### src/rtl/tms_pulse_sequencer.sv
// rtl/tms_pulse_sequencer.sv - IGBT/SCR pulse-train sequencer with fault shutdown
module tms_pulse_sequencer #(
    parameter int CLK_PER_US = 50,
    parameter int N_IGBT     = 5
) (
    input  logic              sys_clk,
    input  logic              sys_rst_n,
    input  logic              start,
    input  logic              stop,
    input  logic              fault,
    input  logic [N_IGBT-1:0] ch_en,
    input  logic [23:0]       igbt_on_us,
    input  logic [15:0]       scr_delay_us,
    input  logic [15:0]       scr_on_us,
    input  logic [23:0]       pulse_period_us,
    input  logic [7:0]        pulses_per_burst,
    input  logic [23:0]       burst_period_us,
    input  logic [7:0]        bursts_per_train,
    output logic [N_IGBT-1:0] igbt,
    output logic              scr,
    output logic              busy,
    output logic              done,
    output logic              cfg_err,
    output logic              fault_abort,
    output logic [7:0]        pulse_cnt,
    output logic [7:0]        burst_cnt
);

    localparam logic [2:0] S_IDLE      = 3'd0;
    localparam logic [2:0] S_IGBT_ON   = 3'd1;
    localparam logic [2:0] S_SCR_WAIT  = 3'd2;
    localparam logic [2:0] S_SCR_ON    = 3'd3;
    localparam logic [2:0] S_GAP       = 3'd4;
    localparam logic [2:0] S_BURST_GAP = 3'd5;

    localparam int          PW        = (CLK_PER_US > 1) ? $clog2(CLK_PER_US) : 1;
    localparam logic [PW-1:0] PRESC_MAX = PW'(CLK_PER_US - 1);
    localparam logic [31:0] CYC_PER_US = 32'(CLK_PER_US);

    logic [2:0]        state_q, state_d;
    logic [PW-1:0]     presc_q;
    logic [23:0]       us_q;
    logic [31:0]       pt_q, bt_q;
    logic              stop_q;

    logic [N_IGBT-1:0] ch_q;
    logic [23:0]       ion_q, per_q, bper_q;
    logic [15:0]       sdly_q, son_q;
    logic [7:0]        ppb_q, bpt_q;

    logic [N_IGBT-1:0] igbt_q;
    logic              scr_q, busy_q, done_q, cfg_err_q, fault_abort_q;
    logic [7:0]        pulse_cnt_q, burst_cnt_q;

    logic              cfg_ok, stop_now, ph_end, period_hit, burst_hit;
    logic [23:0]       ph_len;
    logic [2:0]        adv_state;
    logic              adv_pulse, adv_burst, adv_finish;
    logic              accept, pulse_start, burst_start, active_end, enter;
    logic              done_d, cfg_err_d, abort_d;
    logic [31:0]       per_cyc, bper_cyc;

    assign cfg_ok     = (|ch_en) && (|igbt_on_us) && (|pulses_per_burst) && (|bursts_per_train);
    assign stop_now   = stop || stop_q;
    assign per_cyc    = 32'(per_q) * CYC_PER_US;
    assign bper_cyc   = 32'(bper_q) * CYC_PER_US;
    // Timers hold the cycle index since the pulse/burst rising edge; "hit" means the next edge is due.
    assign period_hit = (pt_q + 32'd1) >= per_cyc;
    assign burst_hit  = (bt_q + 32'd1) >= bper_cyc;

    // Length in us of the phase currently being timed.
    always_comb begin
        ph_len = 24'd0;
        case (state_q)
            S_IGBT_ON:  ph_len = ion_q;
            S_SCR_WAIT: ph_len = {8'd0, sdly_q};
            S_SCR_ON:   ph_len = {8'd0, son_q};
            default:    ph_len = 24'd0;
        endcase
    end

    // A zero-length dead time still occupies one cycle, so the phase ends on its first cycle.
    assign ph_end = (ph_len == 24'd0) || ((presc_q == PRESC_MAX) && (us_q == ph_len - 24'd1));

    // Where the sequence goes once the current pulse period has been satisfied.
    always_comb begin
        adv_state  = S_BURST_GAP;
        adv_pulse  = 1'b0;
        adv_burst  = 1'b0;
        adv_finish = 1'b0;
        if (pulse_cnt_q < ppb_q) begin
            adv_state = S_IGBT_ON;
            adv_pulse = 1'b1;
        end else if (burst_cnt_q == bpt_q) begin
            adv_state  = S_IDLE;
            adv_finish = 1'b1;
        end else if (burst_hit) begin
            adv_state = S_IGBT_ON;
            adv_pulse = 1'b1;
            adv_burst = 1'b1;
        end
    end

    // Next-state logic; fault overrides every other decision.
    always_comb begin
        state_d     = state_q;
        accept      = 1'b0;
        pulse_start = 1'b0;
        burst_start = 1'b0;
        active_end  = 1'b0;
        done_d      = 1'b0;
        cfg_err_d   = 1'b0;
        abort_d     = 1'b0;
        case (state_q)
            S_IDLE: begin
                if (start && !fault) begin
                    if (cfg_ok) begin
                        accept      = 1'b1;
                        state_d     = S_IGBT_ON;
                        pulse_start = 1'b1;
                        burst_start = 1'b1;
                    end else begin
                        cfg_err_d = 1'b1;
                    end
                end
            end
            S_IGBT_ON: begin
                if (ph_end) begin
                    if (son_q != 16'd0) state_d = S_SCR_WAIT;
                    else                active_end = 1'b1;
                end
            end
            S_SCR_WAIT: begin
                if (ph_end) state_d = S_SCR_ON;
            end
            S_SCR_ON: begin
                if (ph_end) active_end = 1'b1;
            end
            S_GAP: begin
                if (stop_now) begin
                    state_d = S_IDLE;
                    done_d  = 1'b1;
                end else if (period_hit) begin
                    state_d     = adv_state;
                    pulse_start = adv_pulse;
                    burst_start = adv_burst;
                    done_d      = adv_finish;
                end
            end
            S_BURST_GAP: begin
                if (stop_now) begin
                    state_d = S_IDLE;
                    done_d  = 1'b1;
                end else if (burst_hit) begin
                    state_d     = S_IGBT_ON;
                    pulse_start = 1'b1;
                    burst_start = 1'b1;
                end
            end
            default: state_d = S_IDLE;
        endcase
        // End of the active phases: skip GAP entirely when the period is already used up.
        if (active_end) begin
            if (stop_now) begin
                state_d = S_IDLE;
                done_d  = 1'b1;
            end else if (!period_hit) begin
                state_d = S_GAP;
            end else begin
                state_d     = adv_state;
                pulse_start = adv_pulse;
                burst_start = adv_burst;
                done_d      = adv_finish;
            end
        end
        if ((state_q != S_IDLE) && fault) begin
            state_d     = S_IDLE;
            pulse_start = 1'b0;
            burst_start = 1'b0;
            done_d      = 1'b0;
            abort_d     = 1'b1;
        end
    end

    assign enter = (state_d != state_q) || pulse_start;

    // State, timers, latched configuration and registered outputs.
    always_ff @(posedge sys_clk or negedge sys_rst_n) begin
        if (!sys_rst_n) begin
            state_q       <= S_IDLE;
            presc_q       <= '0;
            us_q          <= '0;
            pt_q          <= '0;
            bt_q          <= '0;
            stop_q        <= 1'b0;
            ch_q          <= '0;
            ion_q         <= '0;
            sdly_q        <= '0;
            son_q         <= '0;
            per_q         <= '0;
            ppb_q         <= '0;
            bper_q        <= '0;
            bpt_q         <= '0;
            igbt_q        <= '0;
            scr_q         <= 1'b0;
            busy_q        <= 1'b0;
            done_q        <= 1'b0;
            cfg_err_q     <= 1'b0;
            fault_abort_q <= 1'b0;
            pulse_cnt_q   <= '0;
            burst_cnt_q   <= '0;
        end else begin
            state_q <= state_d;

            if (enter || (state_q == S_IDLE)) begin
                presc_q <= '0;
                us_q    <= '0;
            end else if (presc_q == PRESC_MAX) begin
                presc_q <= '0;
                us_q    <= us_q + 24'd1;
            end else begin
                presc_q <= presc_q + 1'b1;
            end

            if (pulse_start)      pt_q <= '0;
            else if (pt_q != '1)  pt_q <= pt_q + 32'd1;
            if (burst_start)      bt_q <= '0;
            else if (bt_q != '1)  bt_q <= bt_q + 32'd1;

            if (state_d == S_IDLE)                  stop_q <= 1'b0;
            else if (stop && (state_q != S_IDLE))   stop_q <= 1'b1;

            if (accept) begin
                ch_q   <= ch_en;
                ion_q  <= igbt_on_us;
                sdly_q <= scr_delay_us;
                son_q  <= scr_on_us;
                per_q  <= pulse_period_us;
                ppb_q  <= pulses_per_burst;
                bper_q <= burst_period_us;
                bpt_q  <= bursts_per_train;
            end

            if (pulse_start) pulse_cnt_q <= burst_start ? 8'd1 : pulse_cnt_q + 8'd1;
            if (burst_start) burst_cnt_q <= accept ? 8'd1 : burst_cnt_q + 8'd1;

            igbt_q    <= (state_d == S_IGBT_ON) ? (accept ? ch_en : ch_q) : '0;
            scr_q     <= (state_d == S_SCR_ON);
            busy_q    <= (state_d != S_IDLE);
            done_q    <= done_d;
            cfg_err_q <= cfg_err_d;
            if (accept)       fault_abort_q <= 1'b0;
            else if (abort_d) fault_abort_q <= 1'b1;
        end
    end

    assign igbt        = igbt_q;
    assign scr         = scr_q;
    assign busy        = busy_q;
    assign done        = done_q;
    assign cfg_err     = cfg_err_q;
    assign fault_abort = fault_abort_q;
    assign pulse_cnt   = pulse_cnt_q;
    assign burst_cnt   = burst_cnt_q;

endmodule

### config.mk
export PLATFORM = ihp-sg13g2
export DESIGN_NAME = tms_pulse_sequencer
export DESIGN_NICKNAME = d
export VERILOG_FILES = /design/src/rtl/tms_pulse_sequencer.sv
export SDC_FILE = /design/constraint.sdc
export NUM_CORES = 1
export LEC_CHECK = 0
export BUFFER_PORTS_ARGS = -buffer_cell sg13g2_buf_2
export CAP_MARGIN = 10
export CORE_MARGIN = 25
export CORE_UTILIZATION = 49
export DETAILED_ROUTE_END_ITERATION = 7
export GPL_ROUTABILITY_DRIVEN = 0
export HOLD_SLACK_MARGIN = 0.15
export PLACE_DENSITY = 0.7
export SETUP_SLACK_MARGIN = 0.1
export SLEW_MARGIN = 20
export SYNTH_ARGS = -nofsm -noshare
export SYNTH_HDL_FRONTEND = slang
export SYNTH_SLANG_ARGS = --single-unit
### constraint.sdc
create_clock -name sys_clk -period 3.5 [get_ports sys_clk]
set_input_delay 0 -clock sys_clk [delete_from_list [all_inputs] [get_ports sys_clk]]
set_output_delay 0 -clock sys_clk [all_outputs]
set_load 0.02 [all_outputs]
==> results of run 1 <==
==> layout make-up <==
class / instances / area [µm²] / share of cell area
clock buffers: 42 / 1905 / 0.04088
multi-input cells: 2181 / 23700 / 0.5084
repair buffers: 738 / 8047 / 0.1727
inverters: 135 / 736.6 / 0.01581
clock inverters: 1 / 5.443 / 0.0001168
flip-flops and latches: 249 / 12220 / 0.2621
==> metal layers <==
layer | wire length, µm | global-route usage
Metal3 | 37070 | 0.1489
Metal5 | 2 | 0
Metal4 | 4982 | 0.005851
Metal2 | 45800 | 0.2457
==> worst register-to-register path: cells and delay by family (launching register included) <==
kind / cells / stage delay, ns
buffers and inverters: 16 / 1.19
AOI/OAI and AO/OA: 8 / 1.06
DFF: 1 / 0.23
and+or+nand+nor: 10 / 0.92
==> synth_stat cells <==
library cell,instances,area share
o21ai_1,275,0.062
dfrbpq_1,249,0.30
nand2_1,248,0.045
buf_1,217,0.039
a21oi_1,209,0.047
nor2_1,179,0.032
xnor2_1,179,0.065
inv_1,135,0.018
mux2_1,115,0.052
nand3_1,112,0.025
nand2b_1,106,0.024
xor2_1,102,0.037
a22oi_1,89,0.024
buf_2,80,0.018
and2_1,70,0.016
nand4_1,61,0.017
nor3_1,53,0.012
a221oi_1,51,0.018
nor2b_1,49,0.011
a21o_1,45,0.014
nor4_1,44,0.012
or2_1,41,0.0093
buf_4,36,0.013
buf_8,31,0.018
nor4_2,30,0.016
and4_1,26,0.0094
and3_1,22,0.0070
nand3b_1,20,0.0063
or3_1,17,0.0054
or4_1,13,0.0047
nor3_2,8,0.0033
buf_16,6,0.0068
nand2b_2,4,0.0014
a21oi_2,3,0.0011
nand2_2,3,0.00082
nor2_2,3,0.00082
and2_2,2,0.00054
nor2b_2,1,0.00032
or2_2,1,0.00027
==> flip-flops by register name, indices dropped and copies added (netlist names), 3 cells and up <==
signal / cells
bt_q: 32
ion_q: 24
state_q: 3
burst_cnt: 8
us_q: 24
per_q: 24
presc_q: 6
ppb_q: 8
ch_q: 5
pt_q: 32
bper_q: 24
igbt: 5
son_q: 16
sdly_q: 16
bpt_q: 8
pulse_cnt: 8
==> placed cells by master, fill, tap and decap left out, drive strengths merged <==
cell         count
or3             17
inv            136
or2             42
nor4            74
dfrbpq         249
nand3b          20
and3            22
a21o            45
xnor2          179
a21oi          212
and4            26
or4             13
mux2           115
a22oi           89
o21ai          275
nor2           182
buf            651
and2            72
dlygate4sd3    129
nand2          251
a221oi          51
nand2b         110
nand4           61
nand3          112
xor2           102
nor2b           50
nor3            61
==> worst paths after layout <==
path | cells past startpoint | endpoint | startpoint | slack [ns]
worst max-delay path | 34 | us_q[0] | per_q[3] | -0.04
worst min-delay path | 4 | per_q[9] | pulse_period_us[9] | 0.27
worst max register to register | 34 | us_q[0] | per_q[3] | -0.04
worst min register to register | 2 | fault_abort | fault_abort | 0.31
max in group asynchronous | 7 | bt_q[30] | sys_rst_n | 2.02
min in group asynchronous | 2 | sdly_q[10] | sys_rst_n | 0.41
==> repair_timing <==
action,CTS,global route
pin swaps,36,27
resized for setup,38,142
hold buffers,129,0
endpoints found under the hold margin,140,0
endpoints found under the setup margin,114,120
setup buffers,58,51
==> cell families (layout without fill, tap and decap cells) <==
family,after synthesis,after routing
AO/OA/AOI/OAI,672,672
XOR/XNOR,281,281
buffers and inverters,505,916
flip-flops,249,249
multiplexers,115,115
AND/OR/NAND/NOR,1113,1113
==> metrics by stage <==
step           setup slack (ns)  utilization
2_1_floorplan            0.1599            -
3_3_place_gp           -0.01008       0.5009
3_5_place_dp            -0.1587       0.5009
4_1_cts                 0.09017       0.5577
5_1_grt                 -0.3053       0.5766
6_report               -0.03984       0.5766
==> flow_summary.toml, run 1 <==
[clocking]
cts_buffer_depth = 3
cts.sinks = 249
cts_root_buf = "buf_16"
numCtsBuffers = 41
htreeDepth = 3
clk_pin_slew_ns = 0.03
insertion_delay_ns = 0.27
cts_tree = "done"

[setup_path]
cp.required_ns = 3.63
crit_fanout = 8
endpoint_kind = "register"
start_kind = "register"
cpMostUsedCell = "buf_1"
crit_buf_inv = 16
crit_family = "buffers and inverters"
worst-setup-path-type = "reg2reg"
slowest_delay_ns = 0.23
cp_slowest_cell = "dfrbpq_2"
crit_arrival_ns = 3.67

[global_routing]
grt_pass1_vias = 20980
grt_max_degree = 9
grt_util_all_layers = 0.09754
antenna_found_initial = 0
grt_overflow = 0
grt_pass1_wl_um = 135500

[route]
viasPerCell = 6.558
ant_nets = 0
routedWlPerCell_um = 26.26
routed_wl_um = 87850
num_vias = 21940
drt_pass1_iterations = 5
drc = 0
drtIter0Drc = 1473

[placed_design]
io_buffers = 155
dpl_cell_area_um2 = 40490
detailed_place_hpwl_um = 65670
dp.cells = 3065

[cells_and_area]
post_route_cells_drive_above_1_share = 0.1318
diodes = 0
fin_nets = 3476
area_growth_syn_to_layout_pct = 16.34
fillers = 4231
design_area_um2 = 46610
fin_cells = 3346

[floorplan]
die_h_um = 335.9
fp.dieArea_um2 = 112800
taps = 0
coreArea_um2 = 80830
start_util = 0.4956
fp-row-count = 75
die_w_um = 335.9
ioPinCount = 156

[synthesis]
ys_ff_latch = 249
postSynthAreaPerCell_um2 = 13.65
synth_cells = 2935
syn-cell-area_um2 = 40060
muxShareOfSynthArea = 0.05209
synth-simple-area-share = 0.2601
synth-xor-area-share = 0.1018
ys_seq_area_frac = 0.3045
synth_comb_area_leader = "simple AND/OR/NAND/NOR gates"
synth_compound_area_frac = 0.1676
ys_types = 39
yosys_warnings = 1
syn_nets = 3065

[timing]
fmax_mhz = 282.5
tns_ns = -0.1184
period_share = 1.011
drv_fanout = 0
setup_violations = 8
final_hold_viol_count = 0
layout_setup_ws_ns = -0.03984
slew_violations = 0
worst_pin_slew_ns = 0.5134
slew_headroom = 0.7953
clock-skew-final_ns = 0.01142
period_needed_ns = 3.540
rsz0062_at_grt = "yes"
whs_ns = 0.2651

[run]
max_cap_viol_count = 0

[worst_hold_path]
hold_class = "in2reg"

[outcome]
status = "complete, but fails checks"
violations = "setup timing"
Power of run 1 is not shown: default switching activity piles up to over one toggle a cycle in this logic, so the estimate is an artifact.
==> run 2, diff against run 1 <==
--- a/config.mk
+++ b/config.mk
@@ -12,8 +12,8 @@
 export DETAILED_ROUTE_END_ITERATION = 7
 export GPL_ROUTABILITY_DRIVEN = 0
 export HOLD_SLACK_MARGIN = 0.15
-export PLACE_DENSITY = 0.7
-export SETUP_SLACK_MARGIN = 0.1
+export PLACE_DENSITY = 0.79
+export SETUP_SLACK_MARGIN = 0.3
 export SLEW_MARGIN = 20
 export SYNTH_ARGS = -nofsm -noshare
 export SYNTH_HDL_FRONTEND = slang
==> run 2 against run 1 <==
Net effect:
- the run now ends clean
- die area unchanged
- critical path depth decreased by 7
- fmax increased by 3.3%
- via count increased by 0.60%
- non-clock buffer count increased by 80
- clock skew increased by 0.0015 ns
- clock-buffer cell count unchanged
- global-route usage increased by 0.077 points
- first-iteration DRC count increased by 16%
- routed wire length increased by 0.85%
- utilization increased by 1.1 points
- setup slack improved by 0.11 ns
- critical endpoint is now bt_q[20]
==> flow_summary.toml, run 2 (synthesis results as in run 1) <==
[placed_design]
dp.cells = 3070
post-place-ws_ns = -0.1683
io_buffers = 155
detailed_place_hpwl_um = 62960

[timing]
final_hold_viol_count = 0
clock-skew-final_ns = 0.01288
slew_violations = 0
drv_fanout = 0
setup_violations = 0
period_share = 0.9794
rsz0062_at_grt = "yes"
fmax_mhz = 291.7
slew_headroom = 0.7210
period_needed_ns = 3.428
layout_setup_ws_ns = 0.07226
worst_pin_slew_ns = 0.6997

[clocking]
htreeDepth = 3
insertion_delay_ns = 0.27
numCtsBuffers = 41
cts_root_buf = "buf_16"
cts_tree = "done"
cts_buffer_depth = 3
cts.sinks = 249
clk_pin_slew_ns = 0.03

[cells_and_area]
final_common_cell = "buf_1"
layout_common_cells = "buf_1, o21ai_1, nand2_1"
area_growth_syn_to_layout_pct = 18.64
diodes = 0
post_route_cells_drive_above_1_share = 0.1459
reg_top3 = "bt_q (32), pt_q (32)"
fin_nets = 3556
fin_cells = 3426

[floorplan]
fp.dieArea_um2 = 112800
die_h_um = 335.9
taps = 0
fp-row-count = 75
die_w_um = 335.9
ioPinCount = 156
coreArea_um2 = 80830
start_util = 0.4956

[worst_hold_path]
min_from = "burst_period_us[7]"
hold_end = "bper_q[7]"
min_path_cells = 4
hold_class = "in2reg"

[global_routing]
grt_pass1_wl_um = 135800
grt_pass1_vias = 20950
grt_overflow = 0
grt_max_degree = 9
antenna_found_initial = 0
grt_util_all_layers = 0.09831

[setup_path]
slowest_delay_ns = 0.24
reg2reg_depth = 27
cp_slowest_cell = "or4_1"
crit_family = "simple AND/OR/NAND/NOR gates"
cp.required_ns = 3.63
crit_fanout = 7
worst-setup-path-type = "reg2reg"
timing.rr.end = "bt_q[20]"
r2r_slack_ns = 0.07
crit_arrival_ns = 3.56
crit_buf_inv = 10
reg2reg_from = "bper_q[2]"
endpoint_kind = "register"
start_kind = "register"

[outcome]
status = "completed"

[route]
wl_metal4_um = 5267
wl_metal3_um = 36030
ant_nets = 0
drc = 0
routed_wl_um = 88600
drt_pass1_iterations = 5
wl_metal2_um = 47290
drtIter0Drc = 1715
num_vias = 22080
routedWlPerCell_um = 25.86
viasPerCell = 6.443

[run]
max_cap_viol_count = 0
==> run 2: changes by cell type in the layout (fill, tap and decap cells not counted), moves of 4 or more <==
cell	previous run	this run
buf_8	25	37
dfrbpq_1	239	232
buf_1	352	397
nor4_2	31	36
nor4_1	43	38
nor2_2	13	17
buf_2	207	229
dfrbpq_2	10	17
nor2_1	169	165
==> run 2: timing repair <==
action / CTS / global route
pin swaps: 107 / 93
hold endpoints to repair: 140 / 0
setup buffers: 133 / 51
setup endpoints to repair: 119 / 121
hold buffers: 129 / 0
gates resized for setup: 118 / 150
==> run 2: worst max path at each step <==
stage,cells past startpoint,from,slack (ns),endpoint
after global placement,20,state_q[1],-0.08,burst_cnt[7]
after floorplan,26,bper_q[6],0.29,us_q[17]
after global routing,28,state_q[1],-0.14,presc_q[0]
after detailed placement,23,state_q[1],-0.17,bt_q[30]
final,27,bper_q[2],0.07,bt_q[20]
after CTS,21,bper_q[6],0.19,us_q[10]
==> run 2: routing by layer <==
metal   GRT usage  vias up  part of all wire
Metal1          -    11170                 -
Metal2     0.2579    10080              0.53
Metal3     0.1432      814              0.41
Metal4   0.004341        4             0.059
Metal5          0        -          0.000079
==> run 2: layout make-up <==
type / count / area, µm²
clock buffers: 42 / 1905
flip-flops and latches: 249 / 12230
clock inverters: 1 / 5.443
inverters: 135 / 738.5
repair buffers: 818 / 8871
multi-input cells: 2181 / 23780
fillers: 4158 / 33300
==> run 2: worst min-delay path, stage by stage <==
cell and delay, ns:
dlygate4sd3_1 0.36, buf_2 0.07, nand2_1 0.03, o21ai_1 0.04
==> run 2: stage by stage <==
| stage | instance area [µm²] | hold WS, ns | utilization | setup TNS (ns) |
|---|---|---|---|---|
| final | 47530 | 0.2653 | 0.5880 | 0 |
| after global placement | 40440 | 0.1630 | 0.5002 | -0.3276 |
| after global routing | 47530 | 0.2236 | 0.5880 | -8.465 |
| after detailed placement | 40440 | 0.1629 | 0.5003 | -4.367 |
| after CTS | 46090 | 0.2105 | 0.5702 | 0 |
| after floorplan | 40070 | 0.09557 | - | 0 |
Power of run 2 is left out for the same reason.
==> run 3, diff against run 2 <==
--- a/config.mk
+++ b/config.mk
@@ -5,6 +5,7 @@
 export SDC_FILE = /design/constraint.sdc
 export NUM_CORES = 1
 export LEC_CHECK = 0
+export ABC_AREA = 0
 export BUFFER_PORTS_ARGS = -buffer_cell sg13g2_buf_2
 export CAP_MARGIN = 10
 export CORE_MARGIN = 25
@@ -12,7 +13,8 @@
 export DETAILED_ROUTE_END_ITERATION = 7
 export GPL_ROUTABILITY_DRIVEN = 0
 export HOLD_SLACK_MARGIN = 0.15
-export PLACE_DENSITY = 0.79
+export PLACE_DENSITY = 0.76
+export REMOVE_ABC_BUFFERS = 1
 export SETUP_SLACK_MARGIN = 0.3
 export SLEW_MARGIN = 20
 export SYNTH_ARGS = -nofsm -noshare
==> constraint.sdc (replaced) <==
create_clock -name sys_clk -period 4.3 [get_ports sys_clk]
set_input_delay 0 -clock sys_clk [delete_from_list [all_inputs] [get_ports sys_clk]]
set_output_delay 0 -clock sys_clk [all_outputs]
set_load 0.02 [all_outputs]
==> run 3 against run 2 <==
Net effect:
- fmax down 10%
- setup slack better by 0.41 ns
- final cell count down 6.0%
- flip-flop and latch count unchanged
- clock-buffer cell count unchanged
- register-to-register slack better by 0.41 ns
- routed wire length down 3.7%
- global-route usage down 0.32 points
- highest routed layer unchanged
==> flow_summary.toml, run 3 (synthesis results as in run 1) <==
[outcome]
status = "completed"

[floorplan]
die_w_um = 335.9
coreArea_um2 = 80830
die_h_um = 335.9
fp-row-count = 75
taps = 0
ioPinCount = 156
start_util = 0.4956
fp.dieArea_um2 = 112800

[clocking]
numCtsBuffers = 41
cts_buffer_depth = 3
htreeDepth = 3
insertion_delay_ns = 0.27
cts_root_buf = "buf_16"
clk_pin_slew_ns = 0.03
cts_tree = "done"
cts.sinks = 249

[timing]
worst_pin_slew_ns = 0.6091
period_share = 0.8882
slew_violations = 0
tns_ns = 0
fmax_mhz = 261.8
rsz0062_at_grt = "yes"
drv_fanout = 0
period_needed_ns = 3.819
layout_setup_ws_ns = 0.4808
final_hold_viol_count = 0
setup_violations = 0
clock-skew-final_ns = 0.01207
slew_headroom = 0.7571

[setup_path]
cp.required_ns = 4.42
cpMostUsedCell = "buf_1"
cp_slowest_cell = "dfrbpq_2"
crit_family = "simple AND/OR/NAND/NOR gates"
endpoint_kind = "register"
crit_arrival_ns = 3.94
crit_fanout = 8
start_kind = "register"
slowest_delay_ns = 0.24
crit_buf_inv = 9
worst-setup-path-type = "reg2reg"

[placed_design]
post-place-ws_ns = 0.09573
dp.cells = 2964
dpl_cell_area_um2 = 39450
io_buffers = 155
detailed_place_hpwl_um = 63090

[route]
ant_nets = 0
drc = 0
wl_metal3_um = 33270
num_vias = 21780
drtIter0Drc = 1478
wl_metal2_um = 45550
routedWlPerCell_um = 26.49
wl_metal4_um = 6535
routed_wl_um = 85360
drt_pass1_iterations = 5
viasPerCell = 6.760

[cells_and_area]
multi_input_area_um2 = 23360
post_route_cells_drive_above_1_share = 0.09777
design_area_um2 = 44320
fin_cells = 3222
diodes = 0
layout_common_cells = "buf_1, o21ai_1, nand2_1"
fillers = 4362
reg_top3 = "bt_q (32), pt_q (32)"
area_growth_syn_to_layout_pct = 10.63
final_common_cell = "buf_1"
fin_nets = 3352
seqCellArea_um2 = 12200

[global_routing]
grt_max_degree = 9
grt_overflow = 0
grt_util_all_layers = 0.09511
grt_pass1_vias = 20480
antenna_found_initial = 0
grt_pass1_wl_um = 132500

[run]
max_cap_viol_count = 0

[worst_hold_path]
hold_class = "in2reg"
-- run 3: cell count changes in the layout (fill, tap and decap cells not counted), sizes merged --
cell and delta:
buf -207, dlygate4sd3 +3
-- run 3: area by class of cell --
| cell class | count | area share |
|---|---|---|
| sequential | 249 | 0.2754 |
| clock buffer | 42 | 0.04299 |
| clock inverter | 1 | 0.0001228 |
| timing repair buffer | 614 | 0.1379 |
| inverter | 135 | 0.01658 |
| multi-input combinational | 2181 | 0.5270 |
-- run 3: per-stage QoR --
step	util	hold WS, ns
finish	0.5483	0.2636
global placement	0.4881	0.1597
floorplan	-	0.05872
global route	0.5483	0.2274
CTS	0.5398	0.2200
detailed placement	0.4881	0.1637
-- run 3: repair_timing --
action                                 in CTS  in global routing
pin swaps                                   8                 40
resized for setup                           0                 38
setup endpoints to repair                  97                111
hold buffers                              132                  0
setup buffers                              14                 69
gates cloned                                0                  0
endpoints found under the hold margin     140                  0
-- run 3: layer usage --
metal,vias up,GRT usage,share of wire
Metal1,10780,-,-
Metal2,10010,0.2515,0.53
Metal3,988,0.1342,0.39
Metal4,2,0.007626,0.077
Metal5,-,0,0.000023
-- run 3: tightest hold or removal path, stage by stage --
cell and delay [ns]:
dlygate4sd3_1 0.36, buf_2 0.07, nand2_1 0.03, o21ai_1 0.04
-- run 3: path summary, 6_finish.rpt --
| check | from | end | slack [ns] | depth (start not counted) |
|---|---|---|---|---|
| max in group asynchronous | sys_rst_n | ion_q[7] | 2.72 | 7 |
| hold reg to reg | fault_abort | fault_abort | 0.30 | 2 |
| setup / recovery | state_q[1] | us_q[13] | 0.48 | 27 |
| min in group asynchronous | sys_rst_n | pt_q[0] | 0.39 | 2 |
| setup reg to reg | state_q[1] | us_q[13] | 0.48 | 27 |
| hold / removal | burst_period_us[16] | bper_q[16] | 0.26 | 4 |
Power of run 3 is left out for the same reason.
